==> config.mk <==
export PLATFORM = asap7
export DESIGN_NAME = fetch_stage
export DESIGN_NICKNAME = d
export VERILOG_FILES = /design/src/rtl/fetch_stage.sv
export SDC_FILE = /design/constraint.sdc
export NUM_CORES = 1
export LEC_CHECK = 0
export ABC_AREA = 1
export ABC_CLOCK_PERIOD_IN_PS = 190
export BUFFER_PORTS_ARGS = -buffer_cell BUFx2_ASAP7_75t_R
export CAP_MARGIN = 10
export CORE_UTILIZATION = 52
export CORNER = BC
export CTS_CLUSTER_DIAMETER = 40
export CTS_CLUSTER_SIZE = 10
export DETAILED_ROUTE_END_ITERATION = 6
export GPL_TIMING_DRIVEN = 0
export PLACE_DENSITY = 0.79
export SYNTH_ARGS = -nofsm -noshare
export SYNTH_HDL_FRONTEND = slang
export SYNTH_SLANG_ARGS = --single-unit
==> constraint.sdc <==
# times in ps, capacitances in fF
create_clock -name clk_i -period 190 [get_ports clk_i]
set_input_delay 19 -clock clk_i [delete_from_list [all_inputs] [get_ports clk_i]]
set_output_delay 19 -clock clk_i [all_outputs]
set_load 0.5 [all_outputs]
==> src/rtl/fetch_stage.sv <==
// fetch_stage: IF stage of the RV32 pipeline. Owns the PC, issues in-order fetches on a
// req/gnt/rvalid port and queues returned words for the IF/ID register.
// Ports: clk_i, rst_ni (async, active-low); pc_enable_i / id_enable_i (stall / accept);
//        br_sel_i, br_target_i (redirect + flush); imem_req_o, imem_addr_o, imem_gnt_i,
//        imem_rvalid_i, imem_rdata_i (fetch port); if_valid_o, if_pc_o, if_instr_o,
//        if_misaligned_o (head entry).
// Option: define FETCH_MISALIGN_EN to turn a misaligned redirect into a marker entry + halt.
module fetch_stage #(
    parameter logic [31:0] RESET_PC = 32'h0000_0000,
    parameter int unsigned DEPTH    = 2
) (
    input  logic        clk_i,
    input  logic        rst_ni,
    input  logic        pc_enable_i,
    input  logic        id_enable_i,
    input  logic        br_sel_i,
    input  logic [31:0] br_target_i,
    output logic        imem_req_o,
    output logic [31:0] imem_addr_o,
    input  logic        imem_gnt_i,
    input  logic        imem_rvalid_i,
    input  logic [31:0] imem_rdata_i,
    output logic        if_valid_o,
    output logic [31:0] if_pc_o,
    output logic [31:0] if_instr_o,
    output logic        if_misaligned_o
);

    localparam int unsigned AW = $clog2(DEPTH);
    localparam int unsigned CW = $clog2(DEPTH + 1);
    localparam logic [31:0]   NOP = 32'h0000_0013;
    localparam logic [AW-1:0] P1  = AW'(1);
    localparam logic [CW-1:0] C1  = CW'(1);
    localparam logic [CW-1:0] LIM = CW'(DEPTH);

    logic [31:0]    pc_q;
    logic [AW-1:0]  wr_ptr, fill_ptr, rd_ptr;
    logic [CW-1:0]  occ_cnt, pend_cnt, drop_cnt;
    logic [31:0]    q_pc    [DEPTH];
    logic [31:0]    q_instr [DEPTH];
    logic [DEPTH-1:0] q_filled;

    logic           halt;
    logic           mis_flush;
    logic [31:0]    tgt;
    logic           head_valid;
    logic           grant, fill, drop_rv, pop;
    logic [CW-1:0]  drop_flush;

    // Redirect targets are word-aligned unless the marker path takes over.
    assign tgt = br_target_i & ~32'h3;

    assign head_valid = (occ_cnt != '0) & q_filled[rd_ptr];

    // Dropped-but-outstanding responses still hold a slot of the budget.
    assign imem_req_o = rst_ni & pc_enable_i & ~br_sel_i & ~halt
                      & ((occ_cnt + drop_cnt) < LIM);
    assign imem_addr_o = pc_q;

    assign grant   = imem_req_o & imem_gnt_i;
    assign drop_rv = imem_rvalid_i & (drop_cnt != '0);
    assign fill    = imem_rvalid_i & (drop_cnt == '0) & (pend_cnt != '0);
    assign pop     = head_valid & id_enable_i;

    // On flush every unfilled entry becomes a response to discard; one that
    // arrives in the flush cycle itself is already consumed.
    always_comb begin
        drop_flush = drop_cnt + pend_cnt;
        if (imem_rvalid_i && drop_flush != '0)
            drop_flush = drop_flush - C1;
    end

`ifdef FETCH_MISALIGN_EN
    logic [DEPTH-1:0] q_mis;
    logic             halt_q;

    assign mis_flush = br_sel_i & (br_target_i[1:0] != 2'b00);
    assign halt      = halt_q;
    assign if_misaligned_o = head_valid & q_mis[rd_ptr];

    always_ff @(posedge clk_i or negedge rst_ni) begin
        if (!rst_ni) begin
            halt_q <= 1'b0;
            q_mis  <= '0;
        end else if (br_sel_i) begin
            halt_q <= mis_flush;
            q_mis  <= mis_flush ? DEPTH'(1) : '0;
        end else if (grant) begin
            q_mis[wr_ptr] <= 1'b0;
        end
    end
`else
    assign mis_flush       = 1'b0;
    assign halt            = 1'b0;
    assign if_misaligned_o = 1'b0;
`endif

    always_ff @(posedge clk_i or negedge rst_ni) begin
        if (!rst_ni) begin
            pc_q     <= RESET_PC;
            wr_ptr   <= '0;
            fill_ptr <= '0;
            rd_ptr   <= '0;
            occ_cnt  <= '0;
            pend_cnt <= '0;
            drop_cnt <= '0;
            q_filled <= '0;
        end else if (br_sel_i) begin
            pc_q     <= tgt;
            rd_ptr   <= '0;
            pend_cnt <= '0;
            drop_cnt <= drop_flush;
            if (mis_flush) begin
                // Marker entry sits at slot 0, already filled.
                wr_ptr   <= P1;
                fill_ptr <= P1;
                occ_cnt  <= C1;
                q_filled <= DEPTH'(1);
            end else begin
                wr_ptr   <= '0;
                fill_ptr <= '0;
                occ_cnt  <= '0;
                q_filled <= '0;
            end
        end else begin
            if (grant) begin
                pc_q             <= pc_q + 32'd4;
                wr_ptr           <= wr_ptr + P1;
                q_filled[wr_ptr] <= 1'b0;
            end
            if (fill) begin
                fill_ptr           <= fill_ptr + P1;
                q_filled[fill_ptr] <= 1'b1;
            end
            if (drop_rv)
                drop_cnt <= drop_cnt - C1;
            if (pop)
                rd_ptr <= rd_ptr + P1;
            occ_cnt  <= occ_cnt + CW'(grant) - CW'(pop);
            pend_cnt <= pend_cnt + CW'(grant) - CW'(fill);
        end
    end

    // Payload storage needs no reset: q_filled/occ_cnt gate every read.
    always_ff @(posedge clk_i) begin
        if (br_sel_i) begin
            if (mis_flush) begin
                q_pc[0]    <= br_target_i;
                q_instr[0] <= NOP;
            end
        end else begin
            if (grant)
                q_pc[wr_ptr] <= pc_q;
            if (fill)
                q_instr[fill_ptr] <= imem_rdata_i;
        end
    end

    assign if_valid_o = head_valid;
    assign if_pc_o    = head_valid ? q_pc[rd_ptr] : 32'h0;
    assign if_instr_o = head_valid ? q_instr[rd_ptr] : NOP;

endmodule
==> results of run 1 <==
## cell type report
| class | count | area share [%] |
|---|---|---|
| multi-input combinational | 686 | 38.8 |
| clock buffer | 21 | 2.47 |
| inverter | 79 | 1.98 |
| clock inverter | 11 | 1.04 |
| tap | 114 | 1.83 |
| sequential | 165 | 28.5 |
| tie | 46 | 1.11 |
| buffer | 69 | 5.32 |
| timing repair buffer | 410 | 18.9 |
## registers in the layout, summed over array words and instances, names as in the netlist
register / flops
drop_cnt: 2
pend_cnt: 2
wr_ptr: 1
q_pc: 60
q_filled: 2
occ_cnt: 2
imem_addr_o: 30
fill_ptr: 1
q_instr: 64
rd_ptr: 1
## cells in the final DEF (no fill, tap or decap), types with 2 or more instances in the layout
| cell type | synthesis | final |
|---|---|---|
| AND2x2 | 51 | 47 |
| AND2x4 | 0 | 4 |
| AND3x1 | 21 | 19 |
| AND3x4 | 0 | 2 |
| AO21x1 | 143 | 143 |
| AO32x1 | 2 | 2 |
| AOI211x1 | 2 | 2 |
| AOI21x1 | 9 | 9 |
| AOI22x1 | 25 | 25 |
| BUFx10 | 0 | 16 |
| BUFx12f | 0 | 28 |
| BUFx2 | 54 | 342 |
| BUFx24 | 0 | 2 |
| BUFx3 | 9 | 71 |
| BUFx4f | 0 | 6 |
| BUFx6f | 6 | 34 |
| CKINVDCx6p67 | 0 | 2 |
| DFFASRHQNx1 | 41 | 41 |
| DFFHQNx1 | 124 | 124 |
| INVx1 | 78 | 74 |
| INVx2 | 1 | 4 |
| INVx5 | 0 | 2 |
| INVx6 | 0 | 6 |
| NAND2x1 | 67 | 37 |
| NAND2x2 | 3 | 34 |
| NAND3x1 | 6 | 6 |
| NOR2x1 | 218 | 194 |
| NOR2x2 | 3 | 27 |
| NOR3x2 | 0 | 2 |
| OA21x2 | 65 | 65 |
| OAI21x1 | 35 | 35 |
| OR2x2 | 6 | 6 |
| OR4x1 | 6 | 6 |
| TIEHIx1 | 1 | 41 |
| TIELOx1 | 1 | 5 |
| XOR2x2 | 17 | 17 |
## worst min-delay path, delay by kind of cell
kind                   cells  cell delay [ps]
buffers and inverters      4               47
AO/OA/AOI/OAI              2               13
## timing repair
action                                  in CTS  in global routing
gates cloned                                14                  2
endpoints found under the setup margin     224                227
setup buffers                               33                 14
hold buffers                               187                  0
resized for setup                          154                 79
pin swaps                                   16                  7
endpoints found under the hold margin      142                  0
## how the worst max path moves through the flow
stage                startpoint              to  slack [ps]  cells past startpoint
finish                   rd_ptr  if_instr_o[14]         -53                      7
global route             rd_ptr  if_instr_o[14]         -61                      7
CTS                      rd_ptr     if_pc_o[22]         -50                      7
detailed placement       rst_ni     q_pc[0][16]         -78                      9
global placement         rst_ni      q_pc[0][4]         -73                      9
floorplan           drop_cnt[0]     q_pc[1][15]         -23                     10
## per-stage QoR
step                      utilization, %  total power [mW]  cells  setup TNS (ps)
after floorplan                        -              3.26   1044           -1441
after global placement              60.6              3.43   1320           -7472
after detailed placement            60.6              3.45   1320           -7887
after CTS                           73.1              4.94   1586           -6158
after global routing                75.5              5.19   1601           -8364
final                               75.5              5.08   1601           -7065
## metal layers
metal / part of all wire, % / vias to the layer above / track usage, %
M3: 50 / 864 / 27.2
M2: 35 / 5794 / 30.4
M4: 11 / 153 / 2.53
M5: 4.3 / 0 / 4.12
M1: - / 4116 / -
M6: 0 / 0 / 0
M7: 0 / - / 0
## cell families after synthesis
kind of cell,count (synthesis),share of synthesized area [%]
buffers and inverters,148,7.13
AO/OA/AOI/OAI,281,22.4
other,2,0.0688
XOR/XNOR,19,2.41
AND/OR/NAND/NOR,385,27.3
flip-flops,165,40.6
## power by group
part	switching (mW)	internal (mW)	leakage, nW
logic	0.634	0.899	97.9
clock network	0.597	0.713	5.32
registers	0.338	1.89	22.2
==> results.yml, run 1 <==
run_status:
  status: "finished, violations left"
  failed_checks: "setup timing"
final_layout:
  seqCellArea_um2: 51.7
  multi_input_area_um2: 70.4
  nFillCells: 1038
  nets: 1545
  drive_above_1_share_pct: 48.5
  fin_area_um2: 181
  diodes: 0
  syn2layout_area_growth_pct: 42.5
floorplan:
  start_util_pct: 53.0
  dieHeight_um: 17.6
  dieArea_um2: 311
  core_um2: 240
  rows: 57
  die_x_um: 17.6
  ioPinCount: 170
sta:
  fin_crit_sh_pct: 128
  clock_skew_ps: 4.55
  setup_viol: 179
  whs_ps: 2.48
  timing.slew.headroom_pct: 52.2
  fmax_ghz: 4.12
  slew_viol_final: 0
  hold_viol_final: 0
  worst_pin_slew_ps: 153
  rsz0062_at_grt: "yes"
  setup_ws_ps: -53.0
  min_period_ps: 243
place:
  gp_congestion: 0.605
  dp_hpwl_um: 2080
  place_area_um2: 145
  pre_cts_slack_ps: -77.9
  io_buffers: 162
setup_path:
  r2r_cells: 12
  cp_max_fo: 10
  cp.required_ps: 171
  rrSetupSlack_ps: -46
  start_kind: "flip-flop"
  cp_slowest_stage_delay_ps: 40
  critical_path_class: "reg2out"
  crit_top_cell: "BUFx3"
  reg2reg_from: "occ_cnt[1]"
  critical_path.top_delay_family: "buffers and inverters"
  crit_path_end_kind: "primary output"
  worst_ep_arrival_time_ps: 224
  r2r_end: "imem_addr_o[15]"
  path_buf_inv: 4
  critPathSlowestCell: "DFFASRHQNx1"
  cp_cell_sequence: "BUFx3 > OR2x2 > AOI21x1 > BUFx3 > BUFx6f > OA21x2 > BUFx3"
detailed_routing:
  final_antenna_net_count: 0
  wl_m2_um: 1220
  route.m4.wl_um: 375
  drc: 0
  drt_first_pass_iters: 4
  wl_per_cell_um: 2.16
  wl_m3_um: 1710
  post_drt_via_cell_ratio: 6.83
  drt-total-wl_um: 3450
  drt_iter0_drc: 208
  vias: 10900
worst_hold_path:
  holdPathEnd: "imem_addr_o[4]"
  hold_class: "in2reg"
  min_from: "br_target_i[4]"
  min_path_cells: 6
global_routing:
  grt_max_degree: 42
  grt_use_total_pct: 13.2
  grt_first_pass_wirelength_um: 5190
  gr-total-overflow: 0
  grt_pass1_vias: 10300
clocking:
  clk_pin_slew_ps: 16
  htree_levels: 4
  cts_tree: "built"
  cts_root_buf: "BUFx4"
  numCtsBuffers: 17
  clock_sinks: 165
  cts_buffer_depth: 2
  clk_latency_ps: 64
yosys:
  yosysTopAreaCell: "DFFHQNx1"
  yosysMostFrequentCell: "NOR2x1"
  ys_ff_latch: 165
  synthTopCellsByArea: "DFFHQNx1, NOR2x1, DFFASRHQNx1"
  yosysWarnings: 1
  synth_cell_type_count: 30
  synth_commonest_cells: "NOR2x1, AO21x1, DFFHQNx1"
  netlist_instances: 1000
  synth_seq_area_share_pct: 40.6
  yosysTopAreaCellShare_pct: 28.4
  synth_area_um2: 127
  syn_avg_cell_area_um2: 0.127
  async_flop_share_pct: 24.8
  ys_dominant_reg_cell: "DFFHQNx1"
pwr:
  leakagePower_nw: 125
  power.density_mw_per_mm2: 28000
  ir_worst_vdd_mv: 9.55
job:
  drv_cap: 0
(Power assumes the default switching activity.)
==> run 2, diff against run 1 <==
--- a/config.mk
+++ b/config.mk
@@ -15,7 +15,7 @@
 export CTS_CLUSTER_SIZE = 10
 export DETAILED_ROUTE_END_ITERATION = 6
 export GPL_TIMING_DRIVEN = 0
-export PLACE_DENSITY = 0.79
+export PLACE_DENSITY = 0.88
 export SYNTH_ARGS = -nofsm -noshare
 export SYNTH_HDL_FRONTEND = slang
 export SYNTH_SLANG_ARGS = --single-unit
==> results.yml, run 2 (synthesized netlist as in run 1, its figures left out) <==
setup_path:
  r2r_cells: 11
  r2r_end: "q_pc[1][18]"
  worst_ep_arrival_time_ps: 230
  reg2reg_from: "occ_cnt[0]"
  rrSetupSlack_ps: -36
  critical_path_class: "reg2out"
  crit_start: "rd_ptr"
  cp.required_ps: 171
  crit_path_end_kind: "primary output"
  cp_max_fo: 10
  endpoint: "if_pc_o[30]"
  start_kind: "flip-flop"
final_layout:
  diodes: 0
  syn2layout_area_growth_pct: 45.1
  utilization_pct: 76.8
  drive_above_1_share_pct: 50.5
  layout_commonest_cell: "BUFx2"
  largest_register_ffs: 64
  final_cell_mix: "BUFx2, NOR2x1, AO21x1"
  nets: 1551
  largest_register: "q_instr"
  instances_no_fill: 1607
sta:
  timing.slew.headroom_pct: 52.6
  rsz0062_at_grt: "yes"
  setup_ws_ps: -58.7
  worst_pin_slew_ps: 152
  fin_crit_sh_pct: 131
  fin_setup_tns_ps: -7060
  clock_skew_ps: 5.49
  setup_viol: 224
  slew_viol_final: 0
  hold_viol_final: 0
  whs_ps: 1.02
  fmax_ghz: 4.02
  min_period_ps: 249
floorplan:
  die_x_um: 17.6
  start_util_pct: 53.0
  core_um2: 240
  ioPinCount: 170
  dieHeight_um: 17.6
  rows: 57
  dieArea_um2: 311
clocking:
  cts_tree: "built"
  numCtsBuffers: 17
  clk_latency_ps: 66
  htree_levels: 4
  clock_sinks: 165
  clk_pin_slew_ps: 16
  cts_root_buf: "BUFx4"
  cts_buffer_depth: 2
run_status:
  failed_checks: "setup timing"
  status: "finished, violations left"
detailed_routing:
  drt-total-wl_um: 4060
  drc: 0
  post_drt_via_cell_ratio: 7.32
  drt_first_pass_iters: 4
  final_antenna_net_count: 0
  drt_iter0_drc: 248
  vias: 11800
  wl_per_cell_um: 2.52
global_routing:
  grt_pass1_vias: 10500
  grt_use_total_pct: 13.6
  gr-total-overflow: 0
  grt_first_pass_wirelength_um: 5390
  grt_max_degree: 42
place:
  gp_congestion: 0.571
  dp.cells: 1320
  io_buffers: 162
  dp_hpwl_um: 2050
pwr:
  power.density_mw_per_mm2: 27600
  finalPower_mw: 5.09
  leakagePower_nw: 128
  ir_worst_vdd_mv: 11.8
job:
  drv_cap: 0
worst_hold_path:
  hold_class: "in2reg"
-- run 2: timing repair --
action | 4_1_cts | 5_1_grt
resized for setup | 165 | 120
pin swaps | 22 | 41
setup buffers | 27 | 21
endpoints found under the setup margin | 223 | 225
cloned | 14 | 10
hold endpoints to repair | 140 | 2
hold buffers | 186 | 2
-- run 2: worst min path at each step --
stage	startpoint	end	slack, ps	depth (start not counted)
4_1_cts	br_target_i[18]	imem_addr_o[18]	0.1	6
3_5_place_dp	br_target_i[12]	imem_addr_o[12]	34	3
5_1_grt	imem_rdata_i[14]	q_instr[0][14]	0.6	5
2_1_floorplan	rst_ni	drop_cnt[0]	2	0
3_3_place_gp	br_target_i[18]	imem_addr_o[18]	33	3
6_report	imem_rdata_i[14]	q_instr[0][14]	1	5
-- run 2: worst max-delay path, cell delays in order (launching register included) --
cell,delay [ps]
DFFASRHQNx1,40
BUFx3,18
BUFx3,24
BUFx6f,21
NOR2x1,11
AO21x1,18
AND2x2,15
BUFx2,14
-- run 2: where the power goes --
group / internal [mW] / switching, mW
Combinational: 0.888 / 0.677
Clock: 0.635 / 0.631
Sequential: 1.89 / 0.368
-- run 2: layout make-up --
| type | instances | area [um^2] |
|---|---|---|
| inverter | 79 | 3.70 |
| fill | 785 | 55.7 |
| buffer | 67 | 9.70 |
| clock buffer | 18 | 3.81 |
| tie | 46 | 2.01 |
| sequential | 165 | 51.7 |
| timing repair buffer | 418 | 35.4 |
| clock inverter | 14 | 3.44 |
| multi-input combinational | 686 | 71.4 |
| tap | 114 | 3.32 |
-- run 2: per-stage QoR --
stage | setup WS (ps) | cell area (um^2)
2_1_floorplan | -22.5 | 130
3_3_place_gp | -75.7 | 145
3_5_place_dp | -77.8 | 145
5_1_grt | -64.2 | 185
6_report | -58.7 | 185
4_1_cts | -49.5 | 176
-- run 2: per-layer routing --
layer | vias up | global-route usage (%) | wire (um)
M1 | 4130 | - | -
M2 | 6221 | 29.4 | 1220
M3 | 1218 | 29.9 | 2150
M4 | 197 | 3.37 | 528
M5 | 2 | 3.56 | 167
M6 | 2 | 0 | 0
M7 | - | 0 | 1
==> run 3, diff against run 2 <==
--- a/config.mk
+++ b/config.mk
@@ -9,13 +9,15 @@
 export ABC_CLOCK_PERIOD_IN_PS = 190
 export BUFFER_PORTS_ARGS = -buffer_cell BUFx2_ASAP7_75t_R
 export CAP_MARGIN = 10
-export CORE_UTILIZATION = 52
+export CELL_PAD_IN_SITES_DETAIL_PLACEMENT = 2
+export CELL_PAD_IN_SITES_GLOBAL_PLACEMENT = 2
+export CORE_UTILIZATION = 33
 export CORNER = BC
 export CTS_CLUSTER_DIAMETER = 40
 export CTS_CLUSTER_SIZE = 10
 export DETAILED_ROUTE_END_ITERATION = 6
 export GPL_TIMING_DRIVEN = 0
-export PLACE_DENSITY = 0.88
+export PLACE_DENSITY = 0.87
 export SYNTH_ARGS = -nofsm -noshare
 export SYNTH_HDL_FRONTEND = slang
 export SYNTH_SLANG_ARGS = --single-unit
==> results.yml, run 3 (synthesized netlist as in run 1, its figures left out) <==
run_status:
  status: "finished, violations left"
  failed_checks: "setup timing"
sta:
  setup_viol: 200
  setup_ws_ps: -61.4
  fin_crit_sh_pct: 132
  fmax_ghz: 3.98
  hold_viol_final: 0
  clock_skew_ps: 5.74
  timing.slew.headroom_pct: 45.2
  worst_pin_slew_ps: 175
  min_period_ps: 251
  fin_setup_tns_ps: -6879
  rsz0062_at_grt: "yes"
  slew_viol_final: 0
  whs_ps: 2.17
setup_path:
  cp_max_fo: 10
  r2r_cells: 10
  critical_path_class: "reg2out"
  crit_path_end_kind: "primary output"
  rrSetupSlack_ps: -39
  worst_ep_arrival_time_ps: 232
  reg2reg_from: "occ_cnt[1]"
  start_kind: "flip-flop"
  cp.required_ps: 171
  r2r_end: "imem_addr_o[3]"
floorplan:
  die_x_um: 21.6
  ioPinCount: 170
  core_um2: 381
  dieArea_um2: 468
  dieHeight_um: 21.6
  start_util_pct: 33.4
  rows: 72
worst_hold_path:
  min_from: "br_target_i[12]"
  hold_class: "in2reg"
  min_path_cells: 6
  holdPathEnd: "imem_addr_o[12]"
clocking:
  clk_pin_slew_ps: 16
  cts_tree: "built"
  clock_sinks: 165
  cts_buffer_depth: 2
  cts_root_buf: "BUFx4"
  numCtsBuffers: 17
  htree_levels: 4
  clk_latency_ps: 68
pwr:
  ir_worst_vdd_mv: 8.58
  power.density_mw_per_mm2: 28200
  leakagePower_nw: 133
detailed_routing:
  drt-total-wl_um: 5740
  drt_iter0_drc: 177
  wl_per_cell_um: 3.43
  drc: 0
  post_drt_via_cell_ratio: 7.27
  vias: 12200
  drt_first_pass_iters: 4
  final_antenna_net_count: 0
final_layout:
  final_cell_mix: "BUFx2, NOR2x1, AO21x1"
  largest_register: "q_instr"
  instances_no_fill: 1675
  largest_register_ffs: 64
  diodes: 0
  nFillCells: 2467
  layout_commonest_cell: "BUFx2"
  seqCellArea_um2: 51.7
  utilization_pct: 49.5
  nets: 1589
  drive_above_1_share_pct: 53.2
  multi_input_area_um2: 72.4
  syn2layout_area_growth_pct: 48.3
global_routing:
  grt_pass1_vias: 11400
  grt_max_degree: 42
  grt_first_pass_wirelength_um: 6940
  grt_use_total_pct: 12.4
  gr-total-overflow: 0
job:
  drv_cap: 0
place:
  dp_hpwl_um: 2530
  dp.cells: 1350
  io_buffers: 162
  gp_congestion: 0.541
-- run 3: cell types whose count changed in the layout (fill, tap and decap cells not counted), moves of 2 or more --
cell,change
INVx2,+10
INVx3,+3
AND2x4,+5
BUFx4f,+2
INVx6,+2
NOR2x2,+12
AND2x2,-5
INVx1,-10
BUFx3,+41
BUFx6f,-6
BUFx12f,+3
NOR2x1,-12
CKINVDCx6p67,-4
CKINVDCx5p33,-3
-- run 3: power breakdown --
group          internal (mW)  switching [mW]  total, mW
sequential              1.89           0.394       2.29
combinational          0.939           0.763       1.70
clock                  0.726           0.610       1.34
total                   3.56            1.77       5.32
-- run 3: worst max-delay path, cell delays in order, from the launching register on --
cell and delay (ps):
DFFASRHQNx1 43, BUFx6f 18, OR2x2 19, AOI21x1 13
BUFx3 21, BUFx6f 18, AND2x2 16, BUFx2 13
-- run 3: how the worst max path moves through the flow --
stage                           start             end  slack (ps)  cells past startpoint
after global placement         rst_ni     q_pc[0][17]         -84                      8
after global routing           rd_ptr  if_instr_o[22]         -69                      6
final                          rd_ptr     if_pc_o[11]         -61                      7
after floorplan           drop_cnt[0]     q_pc[1][15]         -23                     10
after CTS                      rd_ptr     if_pc_o[14]         -55                      7
after detailed placement       rst_ni     q_pc[0][20]         -86                      8
-- run 3: layout make-up --
| type | instances | area share (%) |
|---|---|---|
| multi-input cells | 686 | 38.4 |
| flip-flops and latches | 165 | 27.4 |
| repair buffers | 458 | 20.5 |
| plain buffers | 65 | 5.31 |
| clock buffers | 21 | 2.43 |
| well taps | 144 | 2.23 |
| inverters | 79 | 2.03 |
| tie cells | 46 | 1.07 |
| clock inverters | 11 | 0.657 |
-- run 3: per-stage QoR --
step | setup slack (ps) | total power, mW | cell area, um^2
floorplan | -22.5 | 3.26 | 130
global placement | -83.6 | 3.44 | 146
detailed placement | -85.9 | 3.47 | 146
CTS | -54.7 | 4.98 | 179
global route | -68.9 | 5.43 | 189
finish | -61.4 | 5.32 | 189
-- run 3: metal layers --
layer / vias up / GRT usage [%] / routed length (um)
M6: 0 / 0 / 0
M7: - / 0 / 0
M2: 7055 / 24.0 / 1880
M3: 768 / 29.2 / 3240
M4: 156 / 3.35 / 424
M5: 0 / 2.72 / 195
M1: 4206 / - / -
-- run 3: repair_timing --
action,CTS,global route
setup buffers,33,40
gates cloned,15,8
resized for setup,183,154
hold buffers,205,1
hold endpoints to repair,143,4
pin swaps,22,20
endpoints found under the setup margin,224,245
